$ cat config.mk
export PLATFORM = asap7
export DESIGN_NAME = pwm_ramp_sequencer
export DESIGN_NICKNAME = d
export VERILOG_FILES = /design/src/rtl/pwm_ramp_sequencer.sv
export SDC_FILE = /design/constraint.sdc
export NUM_CORES = 1
export LEC_CHECK = 0
export BUFFER_PORTS_ARGS = -buffer_cell BUFx4_ASAP7_75t_R
export CORE_MARGIN = 3
export CORE_UTILIZATION = 60
export CORNER = WC
export DETAILED_ROUTE_END_ITERATION = 8
export GPL_TIMING_DRIVEN = 0
export PLACE_DENSITY = 0.81
export RECOVER_POWER = 25
export SLEW_MARGIN = 5
export SYNTH_ARGS = -nofsm -noshare
export SYNTH_HDL_FRONTEND = slang
export SYNTH_SLANG_ARGS = --single-unit
$ cat constraint.sdc
# times in ps, capacitances in fF
create_clock -name i_clk -period 2140 [get_ports i_clk]
set_input_delay 214 -clock i_clk [delete_from_list [all_inputs] [get_ports i_clk]]
set_output_delay 214 -clock i_clk [all_outputs]
set_load 0.5 [all_outputs]
$ cat src/rtl/pwm_ramp_sequencer.sv
// pwm_ramp_sequencer: shared-period PWM controller. It accepts per-channel target duties and slews the registered duty outputs toward them once per period.
// Latency: a tick in clk t updates channel i at the end of clk t+1+i, and update_done is high in clk t+CHANNELS+1.
// Backpressure: cmd_ready is low on the tick clk and throughout WALK/DONE. Optional busy_mask/all_settled ports exist under `PWM_RAMP_SEQUENCER_BUSY_EN.
module pwm_ramp_sequencer #(
    parameter int COUNTER_BITS = 32,
    parameter int CHANNELS     = 4,
    parameter int CH_BITS      = 2
) (
    input  logic                             i_clk,
    input  logic                             i_reset,        // active-low, asynchronous
    input  logic [COUNTER_BITS-1:0]          i_cycle,
    input  logic [COUNTER_BITS-1:0]          i_step,
    input  logic                             i_cmd_valid,
    output logic                             o_cmd_ready,
    input  logic [CH_BITS-1:0]               i_cmd_channel,
    input  logic [COUNTER_BITS-1:0]          i_cmd_duty,
    output logic [COUNTER_BITS-1:0]          o_cycle_out,
    output logic [CHANNELS*COUNTER_BITS-1:0] o_duty_flat,
    output logic                             o_period_tick,
    output logic                             o_update_done,
    output logic                             o_cmd_err,
`ifdef PWM_RAMP_SEQUENCER_BUSY_EN
    output logic [CHANNELS-1:0]              o_busy_mask,
    output logic                             o_all_settled,
`endif
    output logic                             o_overrun
);

    localparam int IDX_BITS = (CHANNELS > 1) ? $clog2(CHANNELS) : 1;

    typedef enum logic [1:0] {S_IDLE, S_WALK, S_DONE} state_t;

    state_t                    r_state;
    state_t                    w_state_nxt;
    logic [COUNTER_BITS-1:0]   r_cycle_q;
    logic [COUNTER_BITS-1:0]   r_pcnt;
    logic [COUNTER_BITS-1:0]   r_duty   [CHANNELS];
    logic [COUNTER_BITS-1:0]   r_target [CHANNELS];
    logic [IDX_BITS-1:0]       r_idx;
    logic                      r_cmd_err;
    logic                      r_overrun;

    logic                      w_tick;
    logic                      w_accept;
    logic                      w_ch_ok;
    logic                      w_last_idx;
    logic [COUNTER_BITS-1:0]   w_cur;
    logic [COUNTER_BITS-1:0]   w_tgt;
    logic [COUNTER_BITS-1:0]   w_eff;
    logic [COUNTER_BITS-1:0]   w_diff;
    logic [COUNTER_BITS-1:0]   w_slew;

    // A zero period halts the counter, so the tick is qualified by a non-zero cycle_q.
    assign w_tick     = (r_cycle_q != '0) && (r_pcnt == r_cycle_q - COUNTER_BITS'(1));
    assign w_accept   = i_cmd_valid && o_cmd_ready;
    // Compare at 32 bits so that CH_BITS narrower or wider than the channel count never truncates.
    assign w_ch_ok    = 32'(i_cmd_channel) < $unsigned(CHANNELS);
    assign w_last_idx = (r_idx == IDX_BITS'(CHANNELS - 1));

    // Period counter. cycle_q reloads only at a wrap or while halted, so a running period is never cut short.
    always_ff @(posedge i_clk or negedge i_reset) begin
        if (!i_reset) begin
            r_cycle_q <= '0;
            r_pcnt    <= '0;
        end else if (r_cycle_q == '0) begin
            r_pcnt    <= '0;
            r_cycle_q <= i_cycle;
        end else if (w_tick) begin
            r_pcnt    <= '0;
            r_cycle_q <= i_cycle;
        end else begin
            r_pcnt    <= r_pcnt + COUNTER_BITS'(1);
        end
    end

    // FSM state register.
    always_ff @(posedge i_clk or negedge i_reset) begin
        if (!i_reset) begin
            r_state <= S_IDLE;
        end else begin
            r_state <= w_state_nxt;
        end
    end

    // FSM next state. Ticks that arrive in WALK or DONE are ignored here and only flagged as overrun.
    always_comb begin
        w_state_nxt = r_state;
        case (r_state)
            S_IDLE:  if (w_tick) w_state_nxt = S_WALK;
            S_WALK:  if (w_last_idx) w_state_nxt = S_DONE;
            S_DONE:  w_state_nxt = S_IDLE;
            default: w_state_nxt = S_IDLE;
        endcase
    end

    // FSM outputs. Gating with reset keeps cmd_ready low for as long as reset is held.
    always_comb begin
        o_update_done = (r_state == S_DONE);
        o_cmd_ready   = i_reset && (r_state == S_IDLE) && !w_tick;
    end

    // Walk index. It restarts at 0 on each accepted tick and advances once per WALK clk.
    always_ff @(posedge i_clk or negedge i_reset) begin
        if (!i_reset) begin
            r_idx <= '0;
        end else if (r_state == S_IDLE) begin
            r_idx <= '0;
        end else if (r_state == S_WALK && !w_last_idx) begin
            r_idx <= r_idx + IDX_BITS'(1);
        end
    end

    // Slew for the channel being walked: move toward min(target, cycle_q) without overshoot.
    always_comb begin
        w_cur  = '0;
        w_tgt  = '0;
        w_diff = '0;
        for (int i = 0; i < CHANNELS; i++) begin
            if ($unsigned(i) == 32'(r_idx)) begin
                w_cur = r_duty[i];
                w_tgt = r_target[i];
            end
        end
        w_eff  = (w_tgt < r_cycle_q) ? w_tgt : r_cycle_q;
        w_slew = w_cur;
        if (w_cur < w_eff) begin
            w_diff = w_eff - w_cur;
            w_slew = (i_step == '0 || w_diff <= i_step) ? w_eff : w_cur + i_step;
        end else if (w_cur > w_eff) begin
            w_diff = w_cur - w_eff;
            w_slew = (i_step == '0 || w_diff <= i_step) ? w_eff : w_cur - i_step;
        end
    end

    // Target capture (last write wins) and duty update for the walked channel.
    always_ff @(posedge i_clk or negedge i_reset) begin
        if (!i_reset) begin
            for (int i = 0; i < CHANNELS; i++) begin
                r_duty[i]   <= '0;
                r_target[i] <= '0;
            end
        end else begin
            for (int i = 0; i < CHANNELS; i++) begin
                if (w_accept && w_ch_ok && 32'(i_cmd_channel) == $unsigned(i)) begin
                    r_target[i] <= i_cmd_duty;
                end
                if (r_state == S_WALK && 32'(r_idx) == $unsigned(i)) begin
                    r_duty[i] <= w_slew;
                end
            end
        end
    end

    // Error pulse for accepted bad channels, plus the sticky overrun flag.
    always_ff @(posedge i_clk or negedge i_reset) begin
        if (!i_reset) begin
            r_cmd_err <= 1'b0;
            r_overrun <= 1'b0;
        end else begin
            r_cmd_err <= w_accept && !w_ch_ok;
            if (w_tick && r_state != S_IDLE) begin
                r_overrun <= 1'b1;
            end
        end
    end

    // Flatten the duty registers onto the driver bus.
    always_comb begin
        o_duty_flat = '0;
        for (int i = 0; i < CHANNELS; i++) begin
            o_duty_flat[i*COUNTER_BITS +: COUNTER_BITS] = r_duty[i];
        end
    end

    assign o_cycle_out   = r_cycle_q;
    assign o_period_tick = w_tick;
    assign o_cmd_err     = r_cmd_err;
    assign o_overrun     = r_overrun;

`ifdef PWM_RAMP_SEQUENCER_BUSY_EN
    // A channel is busy while its duty differs from its effective (clamped) target.
    always_comb begin
        o_busy_mask = '0;
        for (int i = 0; i < CHANNELS; i++) begin
            o_busy_mask[i] = r_duty[i] != ((r_target[i] < r_cycle_q) ? r_target[i] : r_cycle_q);
        end
        o_all_settled = (o_busy_mask == '0) && (r_state == S_IDLE);
    end
`endif

endmodule

Word-level counts from Yosys, hierarchy flattened
Index checks and enable logic that the tools add are counted.
{ "word_totals": {"ff_bits": 325, "output_inout_bits": 165, "word_cells": 89} }
{ "op_classes": {"addsub": 7, "magnitude_cmp": 5, "eq_ne": 14, "muxes": 22, "n_reduce_logical": 28} }
{ "ops": {"columns": ["cell", "n"], "rows": [
  ["2-to-1 mux 32 bit", 17],
  ["subtractor 32 bit", 3],
  ["less-or-equal comparator 32 bit", 2],
  ["zero test 32 bit", 2],
  ["< comparator 32 bit", 2],
  ["adder 32 x 1 -> 32 bit, second input constant", 1],
  ["adder 32 bit", 1],
  ["== test 32 bit", 1],
  ["> comparator 32 bit", 1],
  ["nonzero test 32 bit", 1],
  ["subtractor 32 x 1 -> 32 bit, second input constant", 1],
  ["logical AND 1 bit", 14],
  ["== test 2 bit, second input constant", 5],
  ["2-to-1 mux 2 bit", 4],
  ["== test 2 x 1 -> 1 bit, second input constant", 3],
  ["zero test 2 bit", 3],
  ["nonzero test 2 bit", 3],
  ["== test 2 bit, first input constant", 2],
  ["!= test 2 bit, second input constant", 2],
  ["one-hot mux 2 bit (2 select lines)", 1],
  ["adder 2 x 1 -> 2 bit, second input constant", 1],
  ["== test 1 x 2 -> 1 bit, first input constant", 1],
  ["zero test 1 bit", 2],
  ["logical OR 1 bit", 2],
  ["AND reduction 2 bit", 1]
]} }

Logic depth before layout (Yosys ltp)
Gate-level depths: netlist of run 1.
{ "depth": {"word_depth": 13, "depth_mapped": 40, "depth_no_buf": 31} }

Least setup slack after synthesis of run 1
No wires, ideal clock.
{ "synth_timing": {"kind": "register -> register", "startpoint": "register r_idx[0]", "endpoint": "register r_duty (netlist bit o_duty_flat[126])", "setup_time_ps": 39.0, "arrival_ps": 1814.8, "slack_ps": 286.2, "stages_incl_launch_ff": 41, "n_path_buf": 9, "synth_period_minus_slack_ps": 1853.8, "cell_sequence": "DFFASRHQNx1 BUFx6f BUFx12f BUFx3 BUFx2 BUFx2 BUFx2 BUFx2 BUFx2 NOR2x1 AO21x1 AO21x1 AND2x2 FAx1 INVx1 FAx1 INVx1 FAx1 (+5 left out) AO32x1 OA211x2 OR5x1 AND4x1 OR3x1 AO221x1 AOI221x1 OA31x2 OR3x1 MAJx2 AOI21x1 OA21x2 OA221x2 NOR2x1 XNOR2x2 AND3x1 OR4x1 OAI21x1"} }
{ "synth_between": {"elab_chain_len": 13} }
{ "synth_rtl": {"columns": ["element", "line", "rtl"], "rows": [
  ["start, declared", "39", "logic [IDX_BITS-1:0] r_idx;"],
  ["start signal, assigned", "109", "r_idx <= r_idx + IDX_BITS'(1);"],
  ["zero test 2 bit", "119", "if ($unsigned(i) == 32'(r_idx)) begin"],
  ["2-to-1 mux 32 bit (4 in a row)", "119", null],
  ["< comparator 32 bit", "124", "w_eff = (w_tgt < r_cycle_q) ? w_tgt : r_cycle_q;"],
  ["2-to-1 mux 32 bit", "124", null],
  ["subtractor 32 bit", "130", "w_diff = w_cur - w_eff;"],
  ["less-or-equal comparator 32 bit", "131", "w_slew = (i_step == '0 || w_diff <= i_step) ? w_eff : w_cur - i_step;"],
  ["logical OR 1 bit", "131", null],
  ["2-to-1 mux 32 bit", "131", null],
  ["2-to-1 mux 32 bit", "129", "end else if (w_cur > w_eff) begin"],
  ["2-to-1 mux 32 bit", "126", "if (w_cur < w_eff) begin"],
  ["end signal, assigned by index", "148", "r_duty[i] <= w_slew;"],
  ["end, declared", "37", "logic [COUNTER_BITS-1:0] r_duty [CHANNELS];"]
]} }
Several ways; a longest one is shown, not always the timed one.
A chain may end at the register's enable or synchronous reset.

Final worst setup path of run 1
{ "layout_timing": {"startpoint": "register r_idx[1]", "endpoint": "register r_duty (netlist bit o_duty_flat[118])"} }
Same word-level chain as after synthesis.

==> results_dict.tcl, run 1 <==
set metrics [dict create \
    diodes 0 \
    wl_per_cell_um 3.366 \
    skew_ps 18.00 \
    critPathArrivalTime_ps 2211 \
    hold_start "o_duty_flat[27]" \
    synth-xor-area-share_pct 8.546 \
    start_kind "register" \
    drive_gt1_share_pct 42.29 \
    fmax_ghz 0.4737 \
    p_int_mw 0.3274 \
    ys.flop_type "DFFASRHQNx1" \
    outcome "finished, violations left" \
    combinationalPowerShare_pct 58.2 \
    die_y_um 34.31 \
    slowest_stage "DFFASRHQNx1" \
    gp_congestion 0.6989 \
    synth_compound_area_share_pct 29.53 \
    clock_path_buffers 3 \
    grt-ovfl-total 0 \
    grt_pass1_wl_um 21850 \
    path_max_fanout 10 \
    critPathLaunch "r_idx[1]" \
    multiInputGateArea_um2 322.5 \
    drc 0 \
    yosys.area_share.simple_pct 25.75 \
    dr.pass1.iters 4 \
    final_cell_area_um2 537.1 \
    detailed_place_hpwl_um 12780 \
    synth_fa_ha_area_share_pct 3.216 \
    max-vdd-ir-drop_mv 0.6703 \
    mostFrequentLayoutCell "NAND2x1" \
    maxCapViolCount 0 \
    min_period_ps 2111 \
    hold_depth 1 \
    rsz0062_at_grt "false" \
    clock-sinks 325 \
    cts_tree "done" \
    finalSetupViolations 0 \
    final_nets 4490 \
    design.core.area_um2 785.4 \
    endpoint_kind "register" \
    netlist_area_um2 481.0 \
    switching_power_mw 0.2330 \
    numCtsBuffers 20 \
    finalSetupTns_ps 0 \
    async_flop_share_pct 100.0 \
    final_max_slew_viol_count 242 \
    cts-root-buf "BUFx8" \
    initial_core_util_pct 61.24 \
    max_slew_margin_pct -63.65 \
    std_cell_rows 103 \
    p_sw_share_pct 41.11 \
    synth_seq_area_share_pct 25.62 \
    grt_max_degree 93 \
    synth_cell_type_count 49 \
    register_area_um2 123.2 \
    die_w_um 34.31 \
    r2r_start "r_idx[1]" \
    dp_slack_ps 56.76 \
    hold_path_class "register to register" \
    grt_pass1_vias 34160 \
    layout_common_cells "NAND2x1, DFFASRHQNx1, TIEHIx1, AO21x1, INVx1" \
    finalCritPeriodShare_pct 98.65 \
    drtIter0Drc 993 \
    drtAntennaViolNets 0 \
    seqPwrFrac_pct 22.8 \
    dp.cells 4618 \
    die-area_um2 1177 \
    io_pins 266 \
    power.leakage_nw 6338 \
    port_buffers 251 \
    worstSkewPairLatency_ps 139 \
    clk_pin_slew_ps 24 \
    fillers 4369 \
    synthToLayoutAreaGrowth_pct 11.66 \
    syn_area_per_cell_um2 0.1272 \
    grtUsageTotal_pct 15.07 \
    slowest_delay_ps 133 \
    num_vias 40490 \
    holdWs_ps 83.00 \
    pwr-share-clk_pct 19.0 \
    fin_ws_ps 28.97 \
    dpl_cell_area_um2 530.2 \
    viasPerCell 8.706 \
    cts_htree_levels 1 \
    hold_viol_final 0 \
    worstRegToRegCells 33 \
    cts_hold_buf 0 \
    power.density_nw_per_um2 1055 \
    finalCoreUtilization_pct 68.38 \
    synth_seq_cells 325 \
    worst_pin_slew_ps 523.7 \
    power_mw 0.5668 \
    yosysWarnings 1 \
    routed_wl_um 15650 \
    crit_type "register to register" \
    required_ps 2240 \
    synth_comb_area_leader "compound AO/OA/AOI/OAI gates" \
    failed_checks "max-slew violations" \
    finalNonFillerCells 4651 \
    syn_inst 3781 \
]
-- critical path, delay by kind of cell (launching register included) --
kind / cells / cell delay (ps)
compound gates: 11 / 664
flops: 1 / 133
fa+ha+maj: 1 / 37
simple gates: 9 / 509
xor+xnor: 2 / 128
buf+inv: 10 / 575
-- what timing repair did --
item                       in CTS  in global routing
setup buffers                   0                  0
setup endpoints to repair       0                  4
gates resized for setup         0                  2
-- power by group through the flow --
stage	Clock, mW	Combinational, mW	Sequential [mW]
3_3_place_gp	0	0.319	0.132
6_report	0.108	0.330	0.129
5_1_grt	0.111	0.337	0.130
4_1_cts	0.107	0.323	0.129
3_5_place_dp	0	0.322	0.131
2_1_floorplan	0	0.268	0.130
-- Yosys cell counts, types with 71 or more instances --
cell type	number	area share [%]
INVx1	306	2.8
OR2x2	103	1.9
OA21x2	256	5.4
NAND2x1	392	7.1
OR3x1	123	2.2
OAI21x1	73	1.8
AND3x1	106	1.9
AND2x2	268	4.9
MAJx2	107	2.9
BUFx2	231	3.5
AO21x1	318	5.8
NOR2x1	166	3.0
OA211x2	124	3.0
AND4x1	77	1.6
AOI21x1	71	1.7
AO31x2	85	4.1
DFFASRHQNx1	325	26
OR4x1	83	1.8
XNOR2x2	190	6.3
-- per-layer routing --
| metal | share of wire, % | wire length, um | global-route usage, % |
|---|---|---|---|
| M7 | 0.064 | 10 | 0.07043 |
| M6 | 0.11 | 18 | 0 |
| M5 | 6.0 | 933 | 5.208 |
| M4 | 16 | 2575 | 5.640 |
| M3 | 49 | 7681 | 31.80 |
| M2 | 28 | 4435 | 30.58 |
-- registers in the layout, indices dropped and copies added (netlist names) --
register	cells
r_target	128
r_pcnt	32
r_idx	2
o_duty_flat	128
o_cycle_out	32
r_state	2
o_overrun	1
-- cell families (layout without fill, tap and decap cells) --
logic type | count (synthesis) | count (layout)
fa+ha+maj | 114 | 114
flops | 325 | 325
xor+xnor | 256 | 256
simple gates | 1363 | 1363
other cells | 2 | 326
compound gates | 1139 | 1139
buf+inv | 582 | 870
-- cell type report --
class	instances	area share (%)
buffer	275	4.048
clock buffer	27	1.319
clock inverter	6	0.1928
inverter	307	2.508
multi-input combinational	2872	60.05
sequential	325	22.94
tap	258	1.401
tie	326	2.655
timing repair buffer	255	4.887
-- path summary, 6_finish.rpt --
| path | endpoint | slack [ps] |
|---|---|---|
| hold / removal | o_duty_flat[27] | 83 |
| setup reg to reg | o_duty_flat[118] | 29 |
| hold reg to reg | o_duty_flat[27] | 83 |
| min in group asynchronous | r_pcnt[25] | 139 |
| setup / recovery | o_duty_flat[118] | 29 |
| max in group asynchronous | o_duty_flat[122] | 1198 |
(Power assumes the default switching activity.)
==> run 2, diff against run 1 <==
--- a/config.mk
+++ b/config.mk
@@ -14,5 +14,5 @@
 export PLACE_DENSITY = 0.81
 export RECOVER_POWER = 25
-export SLEW_MARGIN = 5
+export SLEW_MARGIN = 20
 export SYNTH_ARGS = -nofsm -noshare
 export SYNTH_HDL_FRONTEND = slang
--- a/constraint.sdc
+++ b/constraint.sdc
@@ -3,3 +3,3 @@
 set_input_delay 214 -clock i_clk [delete_from_list [all_inputs] [get_ports i_clk]]
 set_output_delay 214 -clock i_clk [all_outputs]
-set_load 0.5 [all_outputs]
+set_load 1 [all_outputs]
==> results_dict.tcl, run 2 (synthesis gave the netlist of run 1 again) <==
set metrics [dict create \
    outcome "finished, violations left" \
    failed_checks "max-slew violations" \
    drtAntennaViolNets 0 \
    detailed_place_hpwl_um 12780 \
    worstSkewPairLatency_ps 142 \
    grt_pass1_vias 34270 \
    critPathArrivalTime_ps 2221 \
    grt-ovfl-total 0 \
    maxCapViolCount 0 \
    min_period_ps 2118 \
    max_slew_margin_pct -70.55 \
    crit_family "compound AO/OA/AOI/OAI gates" \
    finalCritPeriodShare_pct 98.97 \
    mostFrequentLayoutCell "NAND2x1" \
    finalSetupTns_ps 0 \
    hold_viol_final 0 \
    grt_pass1_wl_um 21820 \
    diodes 0 \
    cts_tree "done" \
    crit_buf_inv 10 \
    die_y_um 34.31 \
    cts_setup_buffers 0 \
    std_cell_rows 103 \
    cts_resized 0 \
    start_kind "register" \
    required_ps 2243 \
    rsz0062_at_grt "false" \
    routed_wl_um 15650 \
    cts-root-buf "BUFx8" \
    endpoint_kind "register" \
    gp_congestion 0.6989 \
    grt_max_degree 81 \
    clk_pin_slew_ps 25 \
    wl_per_cell_um 3.364 \
    finalSetupViolations 0 \
    viasPerCell 8.701 \
    dp_slack_ps 66.67 \
    cts_htree_levels 1 \
    die_w_um 34.31 \
    power.density_nw_per_um2 1059 \
    final_nets 4490 \
    num_vias 40480 \
    drtIter0Drc 981 \
    port_buffers 251 \
    slowest_stage "DFFASRHQNx1" \
    numCtsBuffers 20 \
    design.core.area_um2 785.4 \
    hold_path_class "register to register" \
    die-area_um2 1177 \
    fin_ws_ps 22.00 \
    crit_type "register to register" \
    dr.pass1.iters 5 \
    rrSetupSlack_ps 22 \
    clock_path_buffers 3 \
    path_max_fanout 10 \
    grtUsageTotal_pct 15.07 \
    drive_gt1_share_pct 42.31 \
    skew_ps 16.37 \
    worst_pin_slew_ps 545.7 \
    io_pins 266 \
    drc 0 \
    max-vdd-ir-drop_mv 0.6484 \
    final_max_slew_viol_count 254 \
    layout_common_cells "NAND2x1, DFFASRHQNx1, TIEHIx1, AO21x1, INVx1" \
    initial_core_util_pct 61.24 \
    synthToLayoutAreaGrowth_pct 11.72 \
    slowest_delay_ps 135 \
    clock-sinks 325 \
    power.leakage_nw 6343 \
    fmax_ghz 0.4721 \
    cts_hold_buf 0 \
]
## run 2: cell types whose count changed in the layout (fill, tap and decap cells not counted)
| cell | before | now |
|---|---|---|
| INVx3 | 2 | 1 |
| BUFx8 | 5 | 7 |
## run 2: area by class of cell
cell class                 count  area, um^2
tie                          326       14.26
multi-input combinational   2872       322.5
clock inverter                 5      0.9623
inverter                     307       13.47
buffer                       275       21.74
timing repair buffer         255       26.24
clock buffer                  29       7.436
tap                          258       7.523
fill                        4395       248.1
sequential                   325       123.2
## run 2: where the power goes
| group | switching (mW) | internal, mW |
|---|---|---|
| combinational | 0.172 | 0.152 |
| sequential | 0.00888 | 0.120 |
| clock | 0.0520 | 0.0581 |
## run 2: worst reg2reg max path, delay by kind of cell, from the launching register on
kind	cells	stage delay [ps]
compound gates	12	738
xor+xnor	2	135
fa+ha+maj	1	38
buf+inv	10	581
flops	1	135
simple gates	8	454
## run 2: final timing paths
check | end | cells after the start | start
max | o_duty_flat[29] | 33 | r_idx[1]
min | o_duty_flat[27] | 1 | o_duty_flat[27]
max reg2reg | o_duty_flat[29] | 33 | r_idx[1]
min reg2reg | o_duty_flat[27] | 1 | o_duty_flat[27]
max in group asynchronous | o_duty_flat[60] | 4 | i_reset
min in group asynchronous | r_pcnt[25] | 1 | i_reset
## run 2: through the flow
stage / hold slack (ps) / instances / instance area (um^2) / power [mW] / util [%]
final: 84.34 / 4652 / 537.3 / 0.5692 / 68.41
after global routing: 87.13 / 4652 / 537.3 / 0.5805 / 68.41
after CTS: 62.40 / 4652 / 538.6 / 0.5616 / 68.57
after detailed placement: 84.72 / 4618 / 530.2 / 0.4535 / 67.50
after global placement: 83.27 / 4614 / 528.3 / 0.4512 / 67.26
after floorplan: 79.04 / 4105 / 495.1 / 0.3986 / -
## run 2: routing by layer
layer	GRT usage, %	wire, um	up-vias
M7	0.07043	10	-
M6	0	19	4
M5	5.214	929	28
M4	6.046	2577	499
M3	31.69	7676	3862
M2	30.34	4437	22060
M1	-	-	14020
==> run 3, diff against run 2 <==
- CORE_MARGIN: 3 -> 2.5
==> results_dict.tcl, run 3 (synthesis gave the netlist of run 1 again) <==
set metrics [dict create \
    outcome "finished, violations left" \
    failed_checks "max-slew violations" \
    p_sw_share_pct 41.13 \
    slowest_delay_ps 131 \
    final_max_slew_viol_count 306 \
    start_kind "register" \
    rrSetupSlack_ps 23 \
    mostFrequentLayoutCell "NAND2x1" \
    grtUsageTotal_pct 15.89 \
    cts-root-buf "BUFx8" \
    die_w_um 33.31 \
    initial_core_util_pct 60.65 \
    required_ps 2242 \
    switching_power_mw 0.2339 \
    die-area_um2 1110 \
    max_slew_margin_pct -79.80 \
    layout_common_cells "NAND2x1, DFFASRHQNx1, TIEHIx1, AO21x1, INVx1" \
    hold_path_class "register to register" \
    num_vias 40530 \
    drtAntennaViolNets 0 \
    p_int_mw 0.3284 \
    grt_max_degree 79 \
    gp_congestion 0.6940 \
    dp.cells 4621 \
    power.leakage_nw 6333 \
    fmax_ghz 0.4723 \
    worstSkewPairLatency_ps 139 \
    diodes 0 \
    viasPerCell 8.703 \
    final_cell_area_um2 536.9 \
    path_max_fanout 10 \
    r2r_start "r_idx[1]" \
    dr.pass1.iters 6 \
    finalSetupTns_ps 0 \
    die_y_um 33.31 \
    crit_type "register to register" \
    grt_pass1_wl_um 21640 \
    power.density_nw_per_um2 1059 \
    rr_endpoint "o_duty_flat[118]" \
    finalNonFillerCells 4657 \
    drtIter0Drc 1103 \
    wl_per_cell_um 3.324 \
    clk_pin_slew_ps 24 \
    combinationalPowerShare_pct 58.0 \
    synthToLayoutAreaGrowth_pct 11.62 \
    io_pins 266 \
    design.core.area_um2 793.0 \
    routed_wl_um 15480 \
    seqPwrFrac_pct 22.8 \
    finalCritPeriodShare_pct 98.93 \
    clock_path_buffers 3 \
    worstRegToRegCells 33 \
    slowest_stage "DFFASRHQNx1" \
    pwr-share-clk_pct 19.3 \
    port_buffers 251 \
    min_period_ps 2117 \
    worst_pin_slew_ps 575.3 \
    skew_ps 16.47 \
    grt_pass1_vias 34200 \
    grt-ovfl-total 0 \
    drive_gt1_share_pct 42.33 \
    rsz0062_at_grt "false" \
    endpoint_kind "register" \
    maxCapViolCount 0 \
    cts_tree "done" \
    hold_depth 1 \
    dpl_cell_area_um2 530.3 \
    std_cell_rows 104 \
    holdWs_ps 83.58 \
    numCtsBuffers 20 \
    drc 0 \
    hold_viol_final 0 \
    critPathArrivalTime_ps 2219 \
    final_nets 4490 \
    cts_htree_levels 1 \
    hold_start "o_duty_flat[27]" \
    min_to "o_duty_flat[27]" \
    clock-sinks 325 \
    max-vdd-ir-drop_mv 0.7486 \
    detailed_place_hpwl_um 12610 \
    finalSetupViolations 0 \
]
## run 3: worst max path at each step
stage                     startpoint          endpoint  slack [ps]  cells after the start
after floorplan             r_idx[0]  o_duty_flat[126]         286                     40
after global placement      r_idx[0]   o_duty_flat[94]          75                     40
after detailed placement    r_idx[0]   o_duty_flat[94]          67                     40
after CTS                   r_idx[0]   o_duty_flat[94]          54                     40
after global routing        r_idx[1]  o_duty_flat[127]           9                     33
final                       r_idx[1]  o_duty_flat[118]          23                     33
## run 3: power groups by stage
stage | combinational, mW | sequential [mW] | clock (mW)
floorplan | 0.268 | 0.130 | 0
global placement | 0.319 | 0.132 | 0
detailed placement | 0.322 | 0.131 | 0
CTS | 0.323 | 0.129 | 0.109
global route | 0.337 | 0.130 | 0.113
finish | 0.330 | 0.129 | 0.109
## run 3: through the flow
stage	power [mW]	setup WS, ps	util [%]
2_1_floorplan	0.3986	286.2	-
3_3_place_gp	0.4512	74.89	66.63
3_5_place_dp	0.4536	66.79	66.87
4_1_cts	0.5609	54.27	67.90
5_1_grt	0.5800	8.615	67.70
6_report	0.5686	22.89	67.70
## run 3: per-layer routing
layer / share of wire [%] / vias to the layer above / GRT usage, % / wire length, um
M2: 29 / 21920 / 32.95 / 4414
M3: 49 / 4039 / 33.61 / 7637
M7: 0.12 / - / 0.1649 / 18
M4: 17 / 519 / 5.727 / 2579
M6: 0.039 / 6 / 0.01102 / 6
M5: 5.3 / 14 / 4.796 / 824
M1: - / 14030 / - / -
## run 3: final cells by class
class	count	area [um^2]
buffer	275	21.74
clock buffer	27	7.203
clock inverter	9	1.006
fill	4341	256.2
inverter	307	13.47
multi-input combinational	2872	322.5
sequential	325	123.2
tap	261	7.611
tie	326	14.26
timing repair buffer	255	25.88
## run 3: worst max-delay path, delay by kind of cell (launching register included)
family                   cells  cell delay (ps)
AND/OR/NAND/NOR              9              512
XOR/XNOR                     2              131
flip-flops                   1              131
AO/OA/AOI/OAI               11              669
buffers and inverters       10              572
adder cells (fa/ha/maj)      1               37
## run 3: repair_timing
item	4_1_cts	5_1_grt
resized for setup	0	2
hold buffers	0	0
endpoints found under the setup margin	0	4
setup buffers	0	0
